The PDK used here is ASAP7 with modified .lib files: the timing, capacitance and power values were changed, while the .lef, .gds and wire RC files are unchanged. All results below are for the modified .lib, and differ from what the original PDK gives.

--- src/rtl/vga_timing_gen.sv ---
// vga_timing_gen: divided-clock VGA raster counters with registered sync, blanking and pixel/frame strobes
module vga_timing_gen #(
  parameter int H_ACTIVE = 640,
  parameter int H_FP     = 16,
  parameter int H_SYNC   = 96,
  parameter int H_BP     = 48,
  parameter int V_ACTIVE = 480,
  parameter int V_FP     = 10,
  parameter int V_SYNC   = 2,
  parameter int V_BP     = 33,
  parameter int CLK_DIV  = 2
) (
  input  logic       clk,
  input  logic       rst,
  output logic [9:0] H_Count_Value,
  output logic [9:0] V_Count_Value,
  output logic       hsync,
  output logic       vsync,
  output logic       video_on,
  output logic       pix_en,
  output logic       frame_start
);
  localparam int H_TOTAL = H_ACTIVE + H_FP + H_SYNC + H_BP;
  localparam int V_TOTAL = V_ACTIVE + V_FP + V_SYNC + V_BP;
  localparam int DW = CLK_DIV > 1 ? $clog2(CLK_DIV) : 1;
  localparam logic [DW-1:0] D_LAST = DW'(CLK_DIV - 1);
  localparam logic [9:0] H_LAST = 10'(H_TOTAL - 1);
  localparam logic [9:0] V_LAST = 10'(V_TOTAL - 1);
  localparam logic [9:0] HS_BEG = 10'(H_ACTIVE + H_FP);
  localparam logic [9:0] HS_END = 10'(H_ACTIVE + H_FP + H_SYNC - 1);
  localparam logic [9:0] VS_BEG = 10'(V_ACTIVE + V_FP);
  localparam logic [9:0] VS_END = 10'(V_ACTIVE + V_FP + V_SYNC - 1);
  localparam logic [9:0] H_VIS  = 10'(H_ACTIVE);
  localparam logic [9:0] V_VIS  = 10'(V_ACTIVE);

  logic [DW-1:0] r_div;
  logic [9:0]    r_h, r_v;
  logic          r_hs, r_vs, r_vo, r_pe, r_fs;
  logic          w_step, w_h_wrap;
  logic [9:0]    w_h_nxt, w_v_nxt;

  assign w_step   = r_div == D_LAST;
  assign w_h_wrap = r_h == H_LAST;
  assign w_h_nxt  = w_h_wrap ? 10'd0 : r_h + 10'd1;
  assign w_v_nxt  = !w_h_wrap ? r_v : (r_v == V_LAST) ? 10'd0 : r_v + 10'd1;

  // pixel-rate divider; wrapping marks the pixel step
  always_ff @(posedge clk or posedge rst)
    if (rst) r_div <= '0;
    else     r_div <= w_step ? '0 : r_div + 1'b1;

  // raster position and decoded outputs, all derived from the next position so they move together
  always_ff @(posedge clk or posedge rst)
    if (rst) begin
      r_h  <= H_LAST;
      r_v  <= V_LAST;
      r_hs <= 1'b1;
      r_vs <= 1'b1;
      r_vo <= 1'b0;
      r_pe <= 1'b0;
      r_fs <= 1'b0;
    end else begin
      r_pe <= w_step;
      r_fs <= w_step && w_h_nxt == 10'd0 && w_v_nxt == 10'd0;
      if (w_step) begin
        r_h  <= w_h_nxt;
        r_v  <= w_v_nxt;
        r_hs <= !(w_h_nxt >= HS_BEG && w_h_nxt <= HS_END);
        r_vs <= !(w_v_nxt >= VS_BEG && w_v_nxt <= VS_END);
        r_vo <= w_h_nxt < H_VIS && w_v_nxt < V_VIS;
      end
    end

  assign H_Count_Value = r_h;
  assign V_Count_Value = r_v;
  assign hsync         = r_hs;
  assign vsync         = r_vs;
  assign video_on      = r_vo;
  assign pix_en        = r_pe;
  assign frame_start   = r_fs;
endmodule

--- config.mk ---
export PLATFORM = asap7
export DESIGN_NAME = vga_timing_gen
export DESIGN_NICKNAME = d
export VERILOG_FILES = /design/src/rtl/vga_timing_gen.sv
export SDC_FILE = /design/constraint.sdc
export NUM_CORES = 1
export LEC_CHECK = 0
export BUFFER_PORTS_ARGS = -buffer_cell BUFx4_ASAP7_75t_R
export CAP_MARGIN = 20
export CELL_PAD_IN_SITES_DETAIL_PLACEMENT = 1
export CELL_PAD_IN_SITES_GLOBAL_PLACEMENT = 2
export CORE_MARGIN = 1
export CORE_UTILIZATION = 41
export CORNER = WC
export CTS_CLUSTER_DIAMETER = 30
export DETAILED_ROUTE_END_ITERATION = 7
export PLACE_DENSITY = 0.87
export REMOVE_ABC_BUFFERS = 1
export SLEW_MARGIN = 20
export SYNTH_ARGS = -nofsm -noshare
export SYNTH_HDL_FRONTEND = slang
export SYNTH_SLANG_ARGS = --single-unit
export WC_NLDM_LIB_FILES = /design/modified/asap7sc7p5t_AO_RVT_SS_nldm_211120.lib /design/modified/asap7sc7p5t_INVBUF_RVT_SS_nldm_220122.lib /design/modified/asap7sc7p5t_OA_RVT_SS_nldm_211120.lib /design/modified/asap7sc7p5t_SIMPLE_RVT_SS_nldm_211120.lib /design/modified/asap7sc7p5t_SEQ_RVT_SS_nldm_220123.lib
--- constraint.sdc ---
# times in ps, capacitances in fF
create_clock -name clk -period 620 [get_ports clk]
set_input_delay 0 -clock clk [delete_from_list [all_inputs] [get_ports clk]]
set_output_delay 0 -clock clk [all_outputs]
set_load 1 [all_outputs]
--- asap7_excerpts/config.mk ---
# Excerpt of asap7/config.mk
# The design's config.mk overrides what is set with ?=.
export DONT_USE_CELLS          = *x1p*_ASAP7* *xp*_ASAP7*
export DONT_USE_CELLS          += SDF* ICG*
export PLACE_DENSITY ?= 0.60
export MIN_ROUTING_LAYER       ?= M2
export MIN_CLK_ROUTING_LAYER   ?= M4
export MAX_ROUTING_LAYER       ?= M7
--- asap7_excerpts/tech.lef ---
# Excerpt of asap7/lef/asap7_tech_1x_201209.lef
LAYER M2
  TYPE ROUTING ;
  DIRECTION HORIZONTAL ;
  WIDTH 0.018 ;
  PITCH 0.045 0.036 ;
END M2
LAYER M3
  TYPE ROUTING ;
  DIRECTION VERTICAL ;
  PITCH 0.036 ;
  WIDTH 0.018 ;
END M3
LAYER M4
  TYPE ROUTING ;
  DIRECTION HORIZONTAL ;
  PITCH 0.048 ;
  WIDTH 0.024 ;
END M4
LAYER M5
  TYPE ROUTING ;
  DIRECTION VERTICAL ;
  PITCH 0.048 ;
  WIDTH 0.024 ;
END M5
LAYER M6
  TYPE ROUTING ;
  DIRECTION HORIZONTAL ;
  PITCH 0.064 ;
  WIDTH 0.032 ;
END M6
LAYER M7
  TYPE ROUTING ;
  DIRECTION VERTICAL ;
  PITCH 0.064 ;
  WIDTH 0.032 ;
  TYPE ROUTING ;
  DIRECTION VERTICAL ;
END M7
# Excerpt of asap7/lef/asap7sc7p5t_28_R_1x_220121a.lef
SITE asap7sc7p5t
  CLASS CORE ;
  SIZE 0.054 BY 0.270 ;
END asap7sc7p5t
--- asap7_excerpts/setRC.tcl ---
# Excerpt of asap7/setRC.tcl
# kohm/um and fF/um, for estimates until the routed wires are extracted.
set_layer_rc -layer M2 -resistance 4.62311E-02 -capacitance 1.84542E-01
set_layer_rc -layer M3 -resistance 3.63251E-02 -capacitance 1.53955E-01
set_layer_rc -layer M4 -resistance 2.03083E-02 -capacitance 1.89434E-01
set_layer_rc -layer M5 -resistance 1.93005E-02 -capacitance 1.71593E-01
set_layer_rc -layer M6 -resistance 1.18619E-02 -capacitance 1.76146E-01
set_layer_rc -layer M7 -resistance 1.25311E-02 -capacitance 1.47030E-01
set_wire_rc -signal -resistance 3.23151E-02 -capacitance 1.73323E-01
set_wire_rc -clock -resistance 5.13971E-02 -capacitance 1.44549E-01
--- asap7_excerpts/modified/cells.lib ---
/* Modified .lib (not the original ASAP7 values) */
/* Excerpt of the modified library that the flow read. Cells: for some kinds of gate, the type with
   the most total area after synthesis of the first run. It also covers part of the worst setup path
   after layout of the first run. Some of that path's arcs have their delay table, with only the
   index points near the path's slews and loads. Where several tables fit an arc's edges, the
   slowest sets its delay; tables that set no delay on this path are left out. The other tables are
   samples, cut to their first index points. Units and nominal conditions, the same in each file,
   are given once. Everything else is left out. */
/* /design/modified/asap7sc7p5t_AO_RVT_SS_nldm_211120.lib (modified) */
library (asap7sc7p5t_AO_RVT_SS_nldm_211120) {
  delay_model : table_lookup;
  capacitive_load_unit (1,ff);
  leakage_power_unit : "1pW";
  time_unit : "1ps";
  voltage_unit : "1V";
  nom_voltage : 0.63;
  lu_table_template (delay_template_7x7_x1) {
    variable_1 : input_net_transition;
    variable_2 : total_output_net_capacitance;
  }
  power_lut_template (power_template_7x7_x1) {
    variable_1 : input_transition_time;
    variable_2 : total_output_net_capacitance;
  }
  cell (AO21x1_ASAP7_75t_R) {
    area : 0.08748;
    leakage_power () {
      value : 989.253;
    }
    pin (Y) {
      direction : output;
      function : "(A1 * A2) + (B)";
      timing () {
        related_pin : "A1";
        timing_sense : positive_unate;
        timing_type : combinational;
        cell_rise (delay_template_7x7_x1) {
          index_1 ("5, 10");
          index_2 ("0.72, 1.44");
          values ( \
            "23.5492, 28.5603", \
            "24.7543, 29.7684" \
          );
        }
      }
      internal_power () {
        related_pin : "B";
        when : "(!A1 * !A2)";
        rise_power (power_template_7x7_x1) {
          index_1 ("5, 10, 20");
          index_2 ("0.72, 1.44");
          values ( \
            "0.0949525, 0.0980674", \
            "0.0922021, 0.0954375", \
            "0.087145, 0.0900077" \
          );
        }
      }
    }
    pin (A1) {
      direction : input;
      capacitance : 0.401315;
      rise_capacitance : 0.401315;
      fall_capacitance : 0.395507;
    }
    pin (A2) {
      direction : input;
      capacitance : 0.412037;
      rise_capacitance : 0.411851;
      fall_capacitance : 0.412037;
    }
    pin (B) {
      direction : input;
      capacitance : 0.41273;
      rise_capacitance : 0.409766;
      fall_capacitance : 0.41273;
    }
  }
}
/* /design/modified/asap7sc7p5t_INVBUF_RVT_SS_nldm_220122.lib (modified) */
library (asap7sc7p5t_INVBUF_RVT_SS_nldm_211120) {
  lu_table_template (delay_template_7x7_x1) {
    variable_1 : input_net_transition;
    variable_2 : total_output_net_capacitance;
  }
  cell (BUFx2_ASAP7_75t_R) {
    area : 0.0729;
    leakage_power () {
      value : 867.514;
    }
    pin (Y) {
      direction : output;
      function : "A";
      timing () {
        related_pin : "A";
        timing_sense : positive_unate;
        timing_type : combinational;
        cell_rise (delay_template_7x7_x1) {
          index_1 ("5, 10");
          index_2 ("1.44, 2.88");
          values ( \
            "22.6986, 27.6255", \
            "24.4629, 29.4118" \
          );
        }
      }
    }
    pin (A) {
      direction : input;
      capacitance : 0.410265;
      rise_capacitance : 0.410265;
      fall_capacitance : 0.410164;
    }
  }
  cell (INVx1_ASAP7_75t_R) {
    area : 0.04374;
    leakage_power () {
      value : 459.653;
    }
    pin (Y) {
      direction : output;
      function : "!A";
      timing () {
        related_pin : "A";
        timing_sense : negative_unate;
        timing_type : combinational;
        cell_rise (delay_template_7x7_x1) {
          index_1 ("5, 10, 20");
          index_2 ("0.72, 1.44, 2.88");
          values ( \
            "8.74371, 12.8685, 21.0133", \
            "10.3008, 14.4541, 22.6082", \
            "13.3848, 17.6253, 25.7977" \
          );
        }
      }
    }
    pin (A) {
      direction : input;
      capacitance : 0.538252;
      rise_capacitance : 0.538252;
      fall_capacitance : 0.537644;
    }
  }
}
/* /design/modified/asap7sc7p5t_OA_RVT_SS_nldm_211120.lib (modified) */
library (asap7sc7p5t_OA_RVT_SS_nldm_211120) {
  lu_table_template (delay_template_7x7_x1) {
    variable_1 : input_net_transition;
    variable_2 : total_output_net_capacitance;
  }
  cell (OA21x2_ASAP7_75t_R) {
    area : 0.10206;
    leakage_power () {
      value : 1048.19;
    }
    pin (Y) {
      direction : output;
      function : "(A1 * B) + (A2 * B)";
      timing () {
        related_pin : "A1";
        timing_sense : positive_unate;
        timing_type : combinational;
        cell_rise (delay_template_7x7_x1) {
          index_1 ("5, 10, 20");
          index_2 ("1.44, 2.88");
          values ( \
            "22.346, 26.6396", \
            "23.479, 27.7786", \
            "26.0337, 30.3128" \
          );
        }
      }
    }
    pin (A1) {
      direction : input;
      capacitance : 0.405274;
      rise_capacitance : 0.401581;
      fall_capacitance : 0.405274;
    }
    pin (A2) {
      direction : input;
      capacitance : 0.42891;
      rise_capacitance : 0.42891;
      fall_capacitance : 0.428295;
    }
    pin (B) {
      direction : input;
      capacitance : 0.41997;
      rise_capacitance : 0.41997;
      fall_capacitance : 0.415182;
    }
  }
}
/* /design/modified/asap7sc7p5t_SIMPLE_RVT_SS_nldm_211120.lib (modified) */
library (asap7sc7p5t_SIMPLE_RVT_SS_nldm_211120) {
  lu_table_template (delay_template_7x7_x1) {
    variable_1 : input_net_transition;
    variable_2 : total_output_net_capacitance;
  }
  power_lut_template (power_template_7x7_x1) {
    variable_1 : input_transition_time;
    variable_2 : total_output_net_capacitance;
  }
  cell (AND4x1_ASAP7_75t_R) {
    area : 0.10206;
    leakage_power () {
      value : 1120.55;
    }
    pin (Y) {
      direction : output;
      function : "(A * B * C * D)";
      timing () {
        related_pin : "B";
        timing_sense : positive_unate;
        timing_type : combinational;
        cell_rise (delay_template_7x7_x1) {
          index_1 ("10, 20");
          index_2 ("0.72, 1.44, 2.88");
          values ( \
            "44.4763, 51.3337, 62.8859", \
            "46.7919, 53.7159, 65.2383" \
          );
        }
      }
      timing () {
        related_pin : "C";
        timing_sense : positive_unate;
        timing_type : combinational;
        cell_rise (delay_template_7x7_x1) {
          index_1 ("10, 20, 40");
          index_2 ("0.72, 1.44");
          values ( \
            "46.0668, 52.9289", \
            "48.2408, 55.089", \
            "52.349, 59.1571" \
          );
        }
      }
    }
    pin (A) {
      direction : input;
      capacitance : 0.442449;
      rise_capacitance : 0.441922;
      fall_capacitance : 0.442449;
    }
    pin (B) {
      direction : input;
      capacitance : 0.408753;
      rise_capacitance : 0.408753;
      fall_capacitance : 0.401706;
    }
    pin (C) {
      direction : input;
      capacitance : 0.405847;
      rise_capacitance : 0.405847;
      fall_capacitance : 0.397574;
    }
    pin (D) {
      direction : input;
      capacitance : 0.421185;
      rise_capacitance : 0.421185;
      fall_capacitance : 0.411842;
    }
  }
  cell (NAND3x1_ASAP7_75t_R) {
    area : 0.16038;
    leakage_power () {
      value : 510.103;
    }
    pin (Y) {
      direction : output;
      function : "(!A) + (!B) + (!C)";
      timing () {
        related_pin : "A";
        timing_sense : negative_unate;
        timing_type : combinational;
        cell_rise (delay_template_7x7_x1) {
          index_1 ("5, 10, 20");
          index_2 ("0.72, 1.44, 2.88");
          values ( \
            "12.9474, 17.5628, 26.1076", \
            "14.2784, 18.815, 27.6258", \
            "17.4104, 21.8527, 30.5952" \
          );
        }
      }
    }
    pin (A) {
      direction : input;
      capacitance : 1.24146;
      rise_capacitance : 1.24033;
      fall_capacitance : 1.24146;
    }
    pin (B) {
      direction : input;
      capacitance : 1.20624;
      rise_capacitance : 1.20624;
      fall_capacitance : 1.16108;
    }
    pin (C) {
      direction : input;
      capacitance : 1.15286;
      rise_capacitance : 1.15286;
      fall_capacitance : 1.09885;
    }
  }
  cell (NOR2x1_ASAP7_75t_R) {
    area : 0.08748;
    leakage_power () {
      value : 892.67;
    }
    pin (Y) {
      direction : output;
      function : "(!A * !B)";
      timing () {
        related_pin : "A";
        timing_sense : negative_unate;
        timing_type : combinational;
        cell_rise (delay_template_7x7_x1) {
          index_1 ("5, 10");
          index_2 ("0.72, 1.44");
          values ( \
            "10.1796, 13.5742", \
            "11.3711, 14.7908" \
          );
        }
      }
    }
    pin (A) {
      direction : input;
      capacitance : 0.855587;
      rise_capacitance : 0.830914;
      fall_capacitance : 0.855587;
    }
    pin (B) {
      direction : input;
      capacitance : 0.869645;
      rise_capacitance : 0.869645;
      fall_capacitance : 0.868077;
    }
  }
  cell (OR4x1_ASAP7_75t_R) {
    area : 0.10206;
    leakage_power () {
      value : 433.839;
    }
    pin (Y) {
      direction : output;
      function : "(A) + (B) + (C) + (D)";
    }
    pin (A) {
      direction : input;
      capacitance : 0.415491;
      rise_capacitance : 0.415491;
      fall_capacitance : 0.413378;
    }
    pin (B) {
      direction : input;
      capacitance : 0.38241;
      rise_capacitance : 0.377611;
      fall_capacitance : 0.38241;
    }
    pin (C) {
      direction : input;
      capacitance : 0.37939;
      rise_capacitance : 0.37346;
      fall_capacitance : 0.37939;
    }
    pin (D) {
      direction : input;
      capacitance : 0.39371;
      rise_capacitance : 0.386468;
      fall_capacitance : 0.39371;
    }
  }
  cell (OR5x1_ASAP7_75t_R) {
    area : 0.11664;
    pin (Y) {
      direction : output;
      function : "(A) + (B) + (C) + (D) + (E)";
      timing () {
        related_pin : "C";
        timing_sense : positive_unate;
        timing_type : combinational;
        cell_fall (delay_template_7x7_x1) {
          index_1 ("40, 80");
          index_2 ("5.76, 11.52");
          values ( \
            "82.383, 105.569", \
            "87.2467, 110.482" \
          );
        }
      }
      timing () {
        related_pin : "D";
        timing_sense : positive_unate;
        timing_type : combinational;
        cell_fall (delay_template_7x7_x1) {
          index_1 ("20, 40, 80");
          index_2 ("0.72, 1.44, 2.88");
          values ( \
            "54.466, 59.7799, 68.172", \
            "56.9348, 62.2445, 70.6307", \
            "61.188, 66.502, 74.8626" \
          );
        }
      }
    }
    pin (A) {
      direction : input;
      capacitance : 0.362293;
      rise_capacitance : 0.362293;
      fall_capacitance : 0.360732;
    }
    pin (B) {
      direction : input;
      capacitance : 0.326054;
      rise_capacitance : 0.321377;
      fall_capacitance : 0.326054;
    }
    pin (C) {
      direction : input;
      capacitance : 0.324896;
      rise_capacitance : 0.318807;
      fall_capacitance : 0.324896;
    }
    pin (D) {
      direction : input;
      capacitance : 0.325856;
      rise_capacitance : 0.318684;
      fall_capacitance : 0.325856;
    }
    pin (E) {
      direction : input;
      capacitance : 0.353752;
      rise_capacitance : 0.345839;
      fall_capacitance : 0.353752;
    }
  }
  cell (TIEHIx1_ASAP7_75t_R) {
    area : 0.04374;
    leakage_power () {
      value : 0.58683;
    }
    pin (H) {
      direction : output;
      function : "1";
    }
  }
  cell (XNOR2x2_ASAP7_75t_R) {
    area : 0.16038;
    leakage_power () {
      value : 1279.18;
    }
    pin (Y) {
      direction : output;
      function : "(A * B) + (!A * !B)";
      timing () {
        related_pin : "B";
        timing_sense : negative_unate;
        timing_type : combinational;
        when : "!A";
        cell_rise (delay_template_7x7_x1) {
          index_1 ("20, 40, 80");
          index_2 ("1.44, 2.88, 5.76");
          values ( \
            "35.0857, 39.0077, 46.2419", \
            "39.304, 43.2327, 50.5648", \
            "45.1593, 49.0769, 56.3022" \
          );
        }
      }
      internal_power () {
        related_pin : "B";
        when : "!A";
        rise_power (power_template_7x7_x1) {
          index_1 ("5, 10, 20");
          index_2 ("1.44, 2.88");
          values ( \
            "0.53895, 0.546639", \
            "0.534018, 0.541545", \
            "0.529153, 0.536724" \
          );
        }
      }
    }
    pin (A) {
      direction : input;
      capacitance : 0.929257;
      rise_capacitance : 0.928418;
      fall_capacitance : 0.929257;
    }
    pin (B) {
      direction : input;
      capacitance : 0.884555;
      rise_capacitance : 0.884555;
      fall_capacitance : 0.796857;
    }
  }
}
/* /design/modified/asap7sc7p5t_SEQ_RVT_SS_nldm_220123.lib (modified) */
library (asap7sc7p5t_SEQ_RVT_SS_nldm_220123) {
  lu_table_template (delay_template_7x7) {
    variable_1 : input_net_transition;
    variable_2 : total_output_net_capacitance;
  }
  power_lut_template (passive_power_template_7x1) {
    variable_1 : input_transition_time;
  }
  cell (DFFASRHQNx1_ASAP7_75t_R) {
    area : 0.37908;
    leakage_power () {
      value : 3243.56;
    }
    pin (QN) {
      direction : output;
      function : "IQN";
      timing () {
        related_pin : "CLK";
        timing_sense : non_unate;
        timing_type : rising_edge;
        cell_fall (delay_template_7x7) {
          index_1 ("20, 40, 80");
          index_2 ("2.88, 5.76, 11.52");
          values ( \
            "76.6031, 90.9846, 113.862", \
            "81.4429, 95.8146, 118.716", \
            "89.18, 103.566, 126.472" \
          );
        }
      }
    }
    pin (CLK) {
      direction : input;
      capacitance : 0.429642;
      rise_capacitance : 0.429642;
      fall_capacitance : 0.429062;
      internal_power () {
        when : "(!D * !RESETN * !SETN * !QN)";
        rise_power (passive_power_template_7x1) {
          index_1 ("5, 10");
          values ( \
            "0.248354, 0.246514" \
          );
        }
      }
    }
    pin (D) {
      direction : input;
      capacitance : 0.522533;
      rise_capacitance : 0.522533;
      fall_capacitance : 0.516476;
    }
    pin (RESETN) {
      direction : input;
      capacitance : 0.696985;
      rise_capacitance : 0.696985;
      fall_capacitance : 0.694055;
    }
    pin (SETN) {
      direction : input;
      capacitance : 1.01615;
      rise_capacitance : 1.01615;
      fall_capacitance : 1.01564;
    }
    ff (IQN,IQNN) {
      clear : "!SETN";
      clocked_on : "CLK";
      next_state : "!D";
      preset : "!RESETN";
    }
  }
}
(results with the modified .lib)
## Yosys cells after proc, flatten, opt, wreduce, memory -nomap -nowiden

Index checks and enable logic that the tools add are counted.
Widths: inputs -> output; s select.

- Register bits after elaboration: 26
- Bits in latches: 0
- RAM bits: 0
- ROM bits: 0
- Input bits: 2
- Memories kept: 0

- $add $sub $neg: 3
- $mul: 0
- Div/mod/pow operators: 0
- $lt $le $gt $ge: 6
- Equality and inequality tests: 2
- Shift-type cells: 0
- Multiplexer cells: 4
- Bitwise logic cells: 0
- Reductions and logical operators: 9

Operators by type and width:

| operator | count |
|---|---|
| $mux 10 | 3 |
| $add 10x1->10 const B | 2 |
| $eq 10x10->1 const B | 2 |
| $logic_not 10->1 | 2 |
| $ge 10x10->1 const B | 1 |
| $ge 10x9->1 const B | 1 |
| $le 10x10->1 const B | 1 |
| $le 10x9->1 const B | 1 |
| $lt 10x10->1 const B | 1 |
| $lt 10x9->1 const B | 1 |
| $logic_and 1x1->1 | 5 |
| $logic_not 1->1 | 2 |
| $add 1x1->1 const B | 1 |
| $mux 1 | 1 |

## Longest topological paths before layout

Gate-level depths: netlist of the first run.

- Depth after elaboration: 6
- Gate-level depth with buffers: 9
- Depth with buffers taken out: 6

## Least setup slack after synthesis of the first run

OpenSTA, ideal clock, no wires.

- Path kind: flip-flop to flip-flop
- Start point: register r_h[0], in the netlist H_Count_Value[0]
- End point: register r_fs, in the netlist frame_start
- Library setup time: 22.9 ps
- Arrival: 404.2 ps
- Slack: 192.9 ps
- Cell stages (with the launch flop): 10
- Buffers on the path: 3
- Period minus slack after synthesis: 427.1 ps
- Path through: DFFASRHQNx1 -> OR5x1 -> BUFx6f -> OR3x1 -> BUFx6f -> OR3x1 -> XNOR2x2 -> AND4x1 -> AND4x1 -> BUFx3

- Longest elaborated chain between the ends: 5
- Elaborated cells between the ends (all ways): 8

Ends and longest elaborated chain:

| what | RTL line | source |
|---|---|---|
| start, declared | 37 | `logic [9:0] r_h, r_v;` |
| start signal, assigned | 66 | `r_h <= w_h_nxt;` |
| $add 10x1->10 / $eq 10x10->1 (equally long branches) | 44, 43 |  |
| $mux 10 | 44 | `assign w_h_nxt = w_h_wrap ? 10'd0 : r_h + 10'd1;` |
| $logic_not 10->1 | 64 | `r_fs <= w_step && w_h_nxt == 10'd0 && w_v_nxt == 10'd0;` |
| $logic_and 1x1->1 | 64 |  |
| $logic_and 1x1->1 (*) | 64 |  |
| end signal, assigned | 61 | `r_fs <= 1'b0;` |
| end signal, assigned | 64 |  |
| end, declared | 38 | `logic r_hs, r_vs, r_vo, r_pe, r_fs;` |

Mark *: on every way between the ends. The rest lies on a longest branch, timed or not.
A chain may end at the register's enable or synchronous reset.

## Worst setup path after layout of the first run

- Start point: register r_h[4], in the netlist H_Count_Value[4]
- End point: register r_fs, in the netlist frame_start

The elaborated chain is that of the path after synthesis.

## Use of the excerpt's cells after synthesis of the first run

Instances and area:

| library cell | count | total area (um2) |
|---|---|---|
| DFFASRHQNx1 | 26 | 9.856 |
| XNOR2x2 | 10 | 1.604 |
| AO21x1 | 16 | 1.400 |
| INVx1 | 30 | 1.312 |
| NOR2x1 | 15 | 1.312 |
| BUFx2 | 17 | 1.239 |
| OR4x1 | 12 | 1.225 |
| OA21x2 | 8 | 0.816 |
| AND4x1 | 6 | 0.612 |
| OR5x1 | 4 | 0.467 |
| NAND3x1 | 1 | 0.160 |
| TIEHIx1 | 1 | 0.044 |
| types not in the excerpt (18) | 45 | 5.220 |
| all cells | 191 | 25.267 |

## Slew, load and delay along the final worst setup path of the first run

With extracted wires. A load is pins plus wire; the timer also models wire resistance, so a delay can differ from the table's value at that load.

- Path kind: flip-flop to flip-flop
- Clock arrival at the launching flip-flop: 67.2 ps

Arc by arc:

| library cell | pins | transitions | wire delay to the input (ps) | slew at the input (ps) | fanout | load capacitance (fF) | arc delay (ps) | arrival at the output (ps) |
|---|---|---|---|---|---|---|---|---|
| DFFASRHQNx1 | CLK to QN | rise to fall | 0.0 | 61.6 | 6 | 3.40 | 88.1 | 155.3 |
| OR5x1 | C to Y | fall to fall | 0.2 | 46.3 | 10 | 6.63 | 86.2 | 241.7 |
| OR3x1 | C to Y | fall to fall | 0.5 | 66.5 | 11 | 6.83 | 66.6 | 308.8 |
| OR5x1 | D to Y | fall to fall | 1.3 | 61.9 | 1 | 1.02 | 61.4 | 371.5 |
| XNOR2x2 | B to Y | fall to rise | 0.1 | 22.0 | 2 | 1.49 | 35.6 | 407.3 |
| AND4x1 | B to Y | rise to rise | 0.1 | 15.2 | 1 | 0.64 | 44.9 | 452.3 |
| AND4x1 | C to Y | rise to rise | 0.1 | 22.6 | 1 | 0.62 | 47.8 | 500.2 |

- Arrival: 500.2 ps
- Data required time: 666.8 ps
- Slack: 166.6 ps

(results with the modified .lib)
==> reports/results.ini, run 1 <==
[cts]
cts_max_level = 1
clockBufferDepth = 2
clkTransAtPathRegs_ps = 62
cts_sinks = 26
cts_tree = done
postCtsSetupRepairBufs = 0
cts_root_buf = BUFx2
worstSkewPairLatency_ps = 67
cts_inserted_buffers = 3

[setup_path]
cpPeakStageDelay_ps = 88
crit_family = simple AND/OR/NAND/NOR gates
cp.arrival_ps = 500
crit_fanout = 11
cp-startpoint = H_Count_Value[4]
critical_path_class = reg2reg
required_ps = 667
path_cells = OR5x1 > OR3x1 > OR5x1 > XNOR2x2 > AND4x1 > AND4x1
path_buf_inv = 0
worstSetupStartpointType = flop
endpoint_kind = flop
critPathSlowestCell = DFFASRHQNx1
crit-reg2reg-launch = H_Count_Value[4]

[sta]
finalHoldViolCount = 0
period_share_pct = 73.1
max_freq_mhz = 2210
final-setup-viol-count = 0
final.min_clock_period_ps = 453
maxSlewViolCount = 0
rsz0062_at_grt = no
tightest_slew_ps = 127
relSlewSlack_pct = 60.2
setup_tns_ps = 0
clock_skew_ps = 7.50

[synth]
synthDistinctLibCells = 30
synth.top_cell.area_share_pct = 39.0
synth_area_sq_um = 25.3
ys_seq_area_share_pct = 39.0
postSynthCellCount = 191
yosys.area.top_type = DFFASRHQNx1
avgSynthCellArea_sq_um = 0.132
synth_area_leaders = DFFASRHQNx1 (39%), XNOR2x2 (6.3%), AO21x1 (5.5%), INVx1 (5.2%), NOR2x1 (5.2%)
synth-seq-cells = 26
ys_warn_count = 1

[finish]
mostFrequentLayoutCells = INVx1 (30), DFFASRHQNx1 (26), TIEHIx1 (26), BUFx4 (26), AO21x1 (16)
synthToLayoutAreaGrowth_pct = 14.9
final_core_util_pct = 49.4
final_area_sq_um = 29.0
multi_input_area_sq_um = 11.9
nets = 228
layout.cells.most_common = INVx1
diodes = 0
seqCellArea_sq_um = 9.86
fillCellCount = 412
drive_above_1_share_pct = 28.6

[route]
via_count = 1732
wl_m2_um = 208
ant_nets = 0
drtIter0Drc = 36
wl_m4_um = 25
vias_per_cell = 6.19
wl_m3_um = 239
first_pass_iters = 2
wl_um = 490
drc = 0
wl_per_cell_um = 1.75

[die]
rows = 28
die-width_um = 9.85
die_h_um = 9.85
die_area_sq_um = 97.0
io_pins = 27
initial_core_util_pct = 43.0
fp.coreArea_sq_um = 58.8

[worst_hold_path]
hold_path.class = in2async

[grt]
grt_overflow_total = 0
grt_pass1_vias = 1677
track_usage_pct = 6.39
grt_pass1_wl_um = 815
grt_max_degree = 27

[power]
p_leak_nw = 220
peakVddDrop_v = 0.000605
powerDensity_nw_per_um2 = 1550

[job]
cap_violations = 0

[placement]
io_buffers = 26
place_area_sq_um = 28.7
hpwl_um = 374
place_congestion = 0.515

[outcome]
status = complete, no violations

repair_timing:
action                    4_1_cts  5_1_grt
hold endpoints to repair       14        0
resized for setup               0        0
hold buffers                    1        0
cell families after synthesis:
logic type | synth area share (%)
flip-flops | 39.0
AO/OA/AOI/OAI | 13.8
AND/OR/NAND/NOR | 25.6
XOR/XNOR | 7.67
buffers and inverters | 13.7
other | 0.173
synth_stat cells, drive strengths merged:
cell       number
BUF            24
NOR2           15
AND5            1
OR4            12
OR5             4
AOI211          4
AO21           16
TIEHI           1
OR3            10
NAND2           1
AND2            5
AO32            2
XOR2            1
AND4            6
DFFASRHQN      26
OR2             4
OA21            8
OA211           1
INV            31
NOR3            2
NAND3           1
AND3            3
XNOR2          11
AOI21           2
power by group:
group / internal [W] / switching (W) / leakage [nW]
registers: 0.0000279 / 0 / 44.4
logic: 0.000000292 / 0.00000164 / 174
clock network: 0.00000399 / 0.0000109 / 1.30
routing by layer:
metal	up-vias	global-route usage, %	share of wire, %
M7	-	0	0
M6	0	0	0
M5	0	2.04	3.5
M4	20	1.54	5.1
M3	65	12.7	49
M2	983	14.8	42
M1	664	-	-
sequential cells by signal, indices dropped and copies added (netlist names):
| signal | flops |
|---|---|
| vsync | 1 |
| V_Count_Value | 10 |
| hsync | 1 |
| video_on | 1 |
| r_div | 1 |
| pix_en | 1 |
| frame_start | 1 |
| H_Count_Value | 10 |
layout make-up:
cell class	count	share of cell area (%)
clock buffers	3	0.753
inverters	31	4.72
multi-input cells	109	41.0
flip-flops and latches	26	34.0
well taps	56	5.63
tie cells	26	3.92
repair buffers	29	9.99
metrics by stage:
stage	hold slack [ps]	total power, W	setup slack, ps	instances
after floorplan	61.1	0.0000305	203	192
after global placement	74.5	0.0000310	186	276
after detailed placement	76.0	0.0000310	179	276
after CTS	16.8	0.0000458	173	280
after global routing	17.3	0.0000469	162	280
final	17.5	0.0000449	167	280
final timing paths:
kind                                     to  slack [ps]  cells past startpoint
worst max register to register  frame_start         167                      6
worst max-delay path            frame_start         167                      6
max in group asynchronous             vsync         541                      4
min in group clk                      hsync          75                      2
worst min register to register        hsync          75                      2
worst min-delay path                  r_div          18                      4
worst reg2reg max path, stage delays in order, from the launching register on:
cell         delay, ps
DFFASRHQNx1         88
OR5x1               86
OR3x1               67
OR5x1               63
XNOR2x2             36
AND4x1              45
AND4x1              48
(Power assumes the default switching activity.)
==> run 2, diff against run 1 <==
- CORE_UTILIZATION: 41 -> 34
- PLACE_DENSITY: 0.87 -> 0.77
- clock period: 620 -> 410 ps (I/O delays scaled with it)
(results with the modified .lib)
==> reports/results.ini, run 2 (synthesis gave the netlist of run 1 again) <==
[grt]
grt_pass1_wl_um = 804  ; -1.3%
grt_overflow_total = 0  ; unchanged
grt_pass1_vias = 1737  ; +3.6%
track_usage_pct = 5.59  ; -0.80 points
grt_max_degree = 27  ; unchanged

[cts]
worstSkewPairLatency_ps = 67  ; about the same
cts_max_level = 1  ; unchanged
cts_inserted_buffers = 3  ; unchanged
postCtsSetupRepairBufs = 0  ; unchanged
clockBufferDepth = 2  ; unchanged
cts_tree = done
clkTransAtPathRegs_ps = 62  ; about the same
cts_root_buf = BUFx2
cts_sinks = 26  ; unchanged

[route]
drtIter0Drc = 49  ; +36%
via_count = 1760  ; +1.6%
ant_nets = 0  ; unchanged
first_pass_iters = 3  ; +1
drc = 0  ; unchanged
vias_per_cell = 5.81  ; -6.1%
wl_um = 491  ; +0.20%
wl_per_cell_um = 1.62  ; -7.4%

[outcome]
status = complete, no violations

[setup_path]
path_common_cell = AND4x1
r2r_slack_ps = 24  ; -142 ps
crit_fanout = 9  ; -2
required_ps = 459  ; -208 ps
worstSetupStartpointType = flop
cp.arrival_ps = 434  ; -66 ps
path_cells = OR5x1 > BUFx3 > OR4x1 > XNOR2x2 > OA211x2 > AND4x1 > AND4x1
critPathSlowestCell = DFFASRHQNx1
endpoint_kind = flop
critical_path_class = reg2reg
cpPeakStageDelay_ps = 80  ; -8 ps

[finish]
synthToLayoutAreaGrowth_pct = 21.5
mostFrequentLayoutCells = INVx1 (30), DFFASRHQNx1 (26), TIEHIx1 (26), BUFx4 (26), BUFx3 (19)
fillCellCount = 485  ; +18%
drive_above_1_share_pct = 33.6  ; +5.0 points
nets = 245  ; +7.5%
diodes = 0  ; unchanged
final_area_sq_um = 30.7  ; +5.7%
layout.cells.most_common = INVx1
final_core_util_pct = 42.7  ; -6.7 points

[die]
io_pins = 27  ; unchanged
initial_core_util_pct = 35.2  ; -7.8 points
fp.coreArea_sq_um = 71.9  ; +22%
die-width_um = 10.6  ; +7.8%
die_area_sq_um = 113  ; +16%
rows = 31  ; +11%
die_h_um = 10.6  ; +7.8%

[placement]
place_area_sq_um = 30.4  ; +5.8%
hpwl_um = 393  ; +5.2%
io_buffers = 26  ; unchanged
pre_cts_slack_ps = 30.4  ; -149 ps
place_congestion = 0.554  ; +7.6%

[sta]
rsz0062_at_grt = no
period_share_pct = 94.0  ; +21 points
finalHoldViolCount = 0  ; unchanged
final-setup-viol-count = 0  ; unchanged
tightest_slew_ps = 128  ; +1.14 ps
relSlewSlack_pct = 59.9  ; -0.36 points
max_freq_mhz = 2590  ; +18%
final.min_clock_period_ps = 386  ; -67.9 ps
maxSlewViolCount = 0  ; unchanged
clock_skew_ps = 5.93  ; -1.57 ps
fin_ws_ps = 24.5  ; -142 ps

[power]
p_leak_nw = 239  ; +8.7%
powerDensity_nw_per_um2 = 2220  ; +43%
peakVddDrop_v = 0.000806  ; +33%

[job]
cap_violations = 0  ; unchanged

[worst_hold_path]
hold_path.class = in2async

[run 2: cell count changes in the layout (fill, tap and decap cells not counted), sizes merged]
cell  previous run  this run
BUF             32        49
[run 2: layout make-up]
cell class,instances,area (sq um),share of cell area [%]
clock buffer,3,0.219,0.713
inverter,31,1.37,4.47
multi-input combinational,109,11.9,38.8
sequential,26,9.86,32.1
tap,62,1.81,5.89
tie,26,1.14,3.71
timing repair buffer,46,4.39,14.3
[run 2: timing repair]
action | in CTS | in global routing
hold endpoints to repair | 14 | 0
hold buffers | 1 | 0
gates resized for setup | 0 | 0
[run 2: path summary, 6_finish.rpt]
| check | start | end | cells after the start |
|---|---|---|---|
| min | rst | V_Count_Value[6] | 4 |
| min in group clk | hsync | hsync | 2 |
| max in group asynchronous | rst | H_Count_Value[2] | 4 |
| min reg2reg | hsync | hsync | 2 |
| max | H_Count_Value[2] | frame_start | 7 |
| max reg2reg | H_Count_Value[2] | frame_start | 7 |
[run 2: stage by stage]
| step | hold slack, ps | cells | setup TNS [ps] | total power, W |
|---|---|---|---|---|
| detailed placement | 76.7 | 299 | 0 | 0.0000467 |
| finish | 17.3 | 303 | 0 | 0.0000681 |
| global placement | 75.3 | 299 | 0 | 0.0000467 |
| CTS | 15.5 | 303 | 0 | 0.0000693 |
| floorplan | 61.1 | 192 | -7.06 | 0.0000461 |
| global route | 15.1 | 303 | 0 | 0.0000714 |
[run 2: routing by layer]
| layer | GRT usage, % | share of wire (%) | wire length [um] |
|---|---|---|---|
| M2 | 12.9 | 42 | 206 |
| M3 | 11.2 | 48 | 237 |
| M4 | 1.31 | 6.1 | 30 |
| M5 | 1.74 | 3.3 | 16 |
| M6 | 0 | 0 | 0 |
| M7 | 0 | 0 | 0 |
[run 2: power by group]
group | total [W] | leakage (nW) | internal, W | switching (W)
Clock | 0.0000227 | 1.30 | 0.00000603 | 0.0000167
Sequential | 0.0000423 | 44.4 | 0.0000422 | 0
Combinational | 0.00000312 | 193 | 0.000000442 | 0.00000248
[run 2: critical path: cells and delay by family (launching register included)]
kind	cells	cell delay, ps
buffers and inverters	1	37
AOI/OAI and AO/OA	1	29
xor gates and xnor gates	1	34
DFF	1	80
and+or+nand+nor	4	186
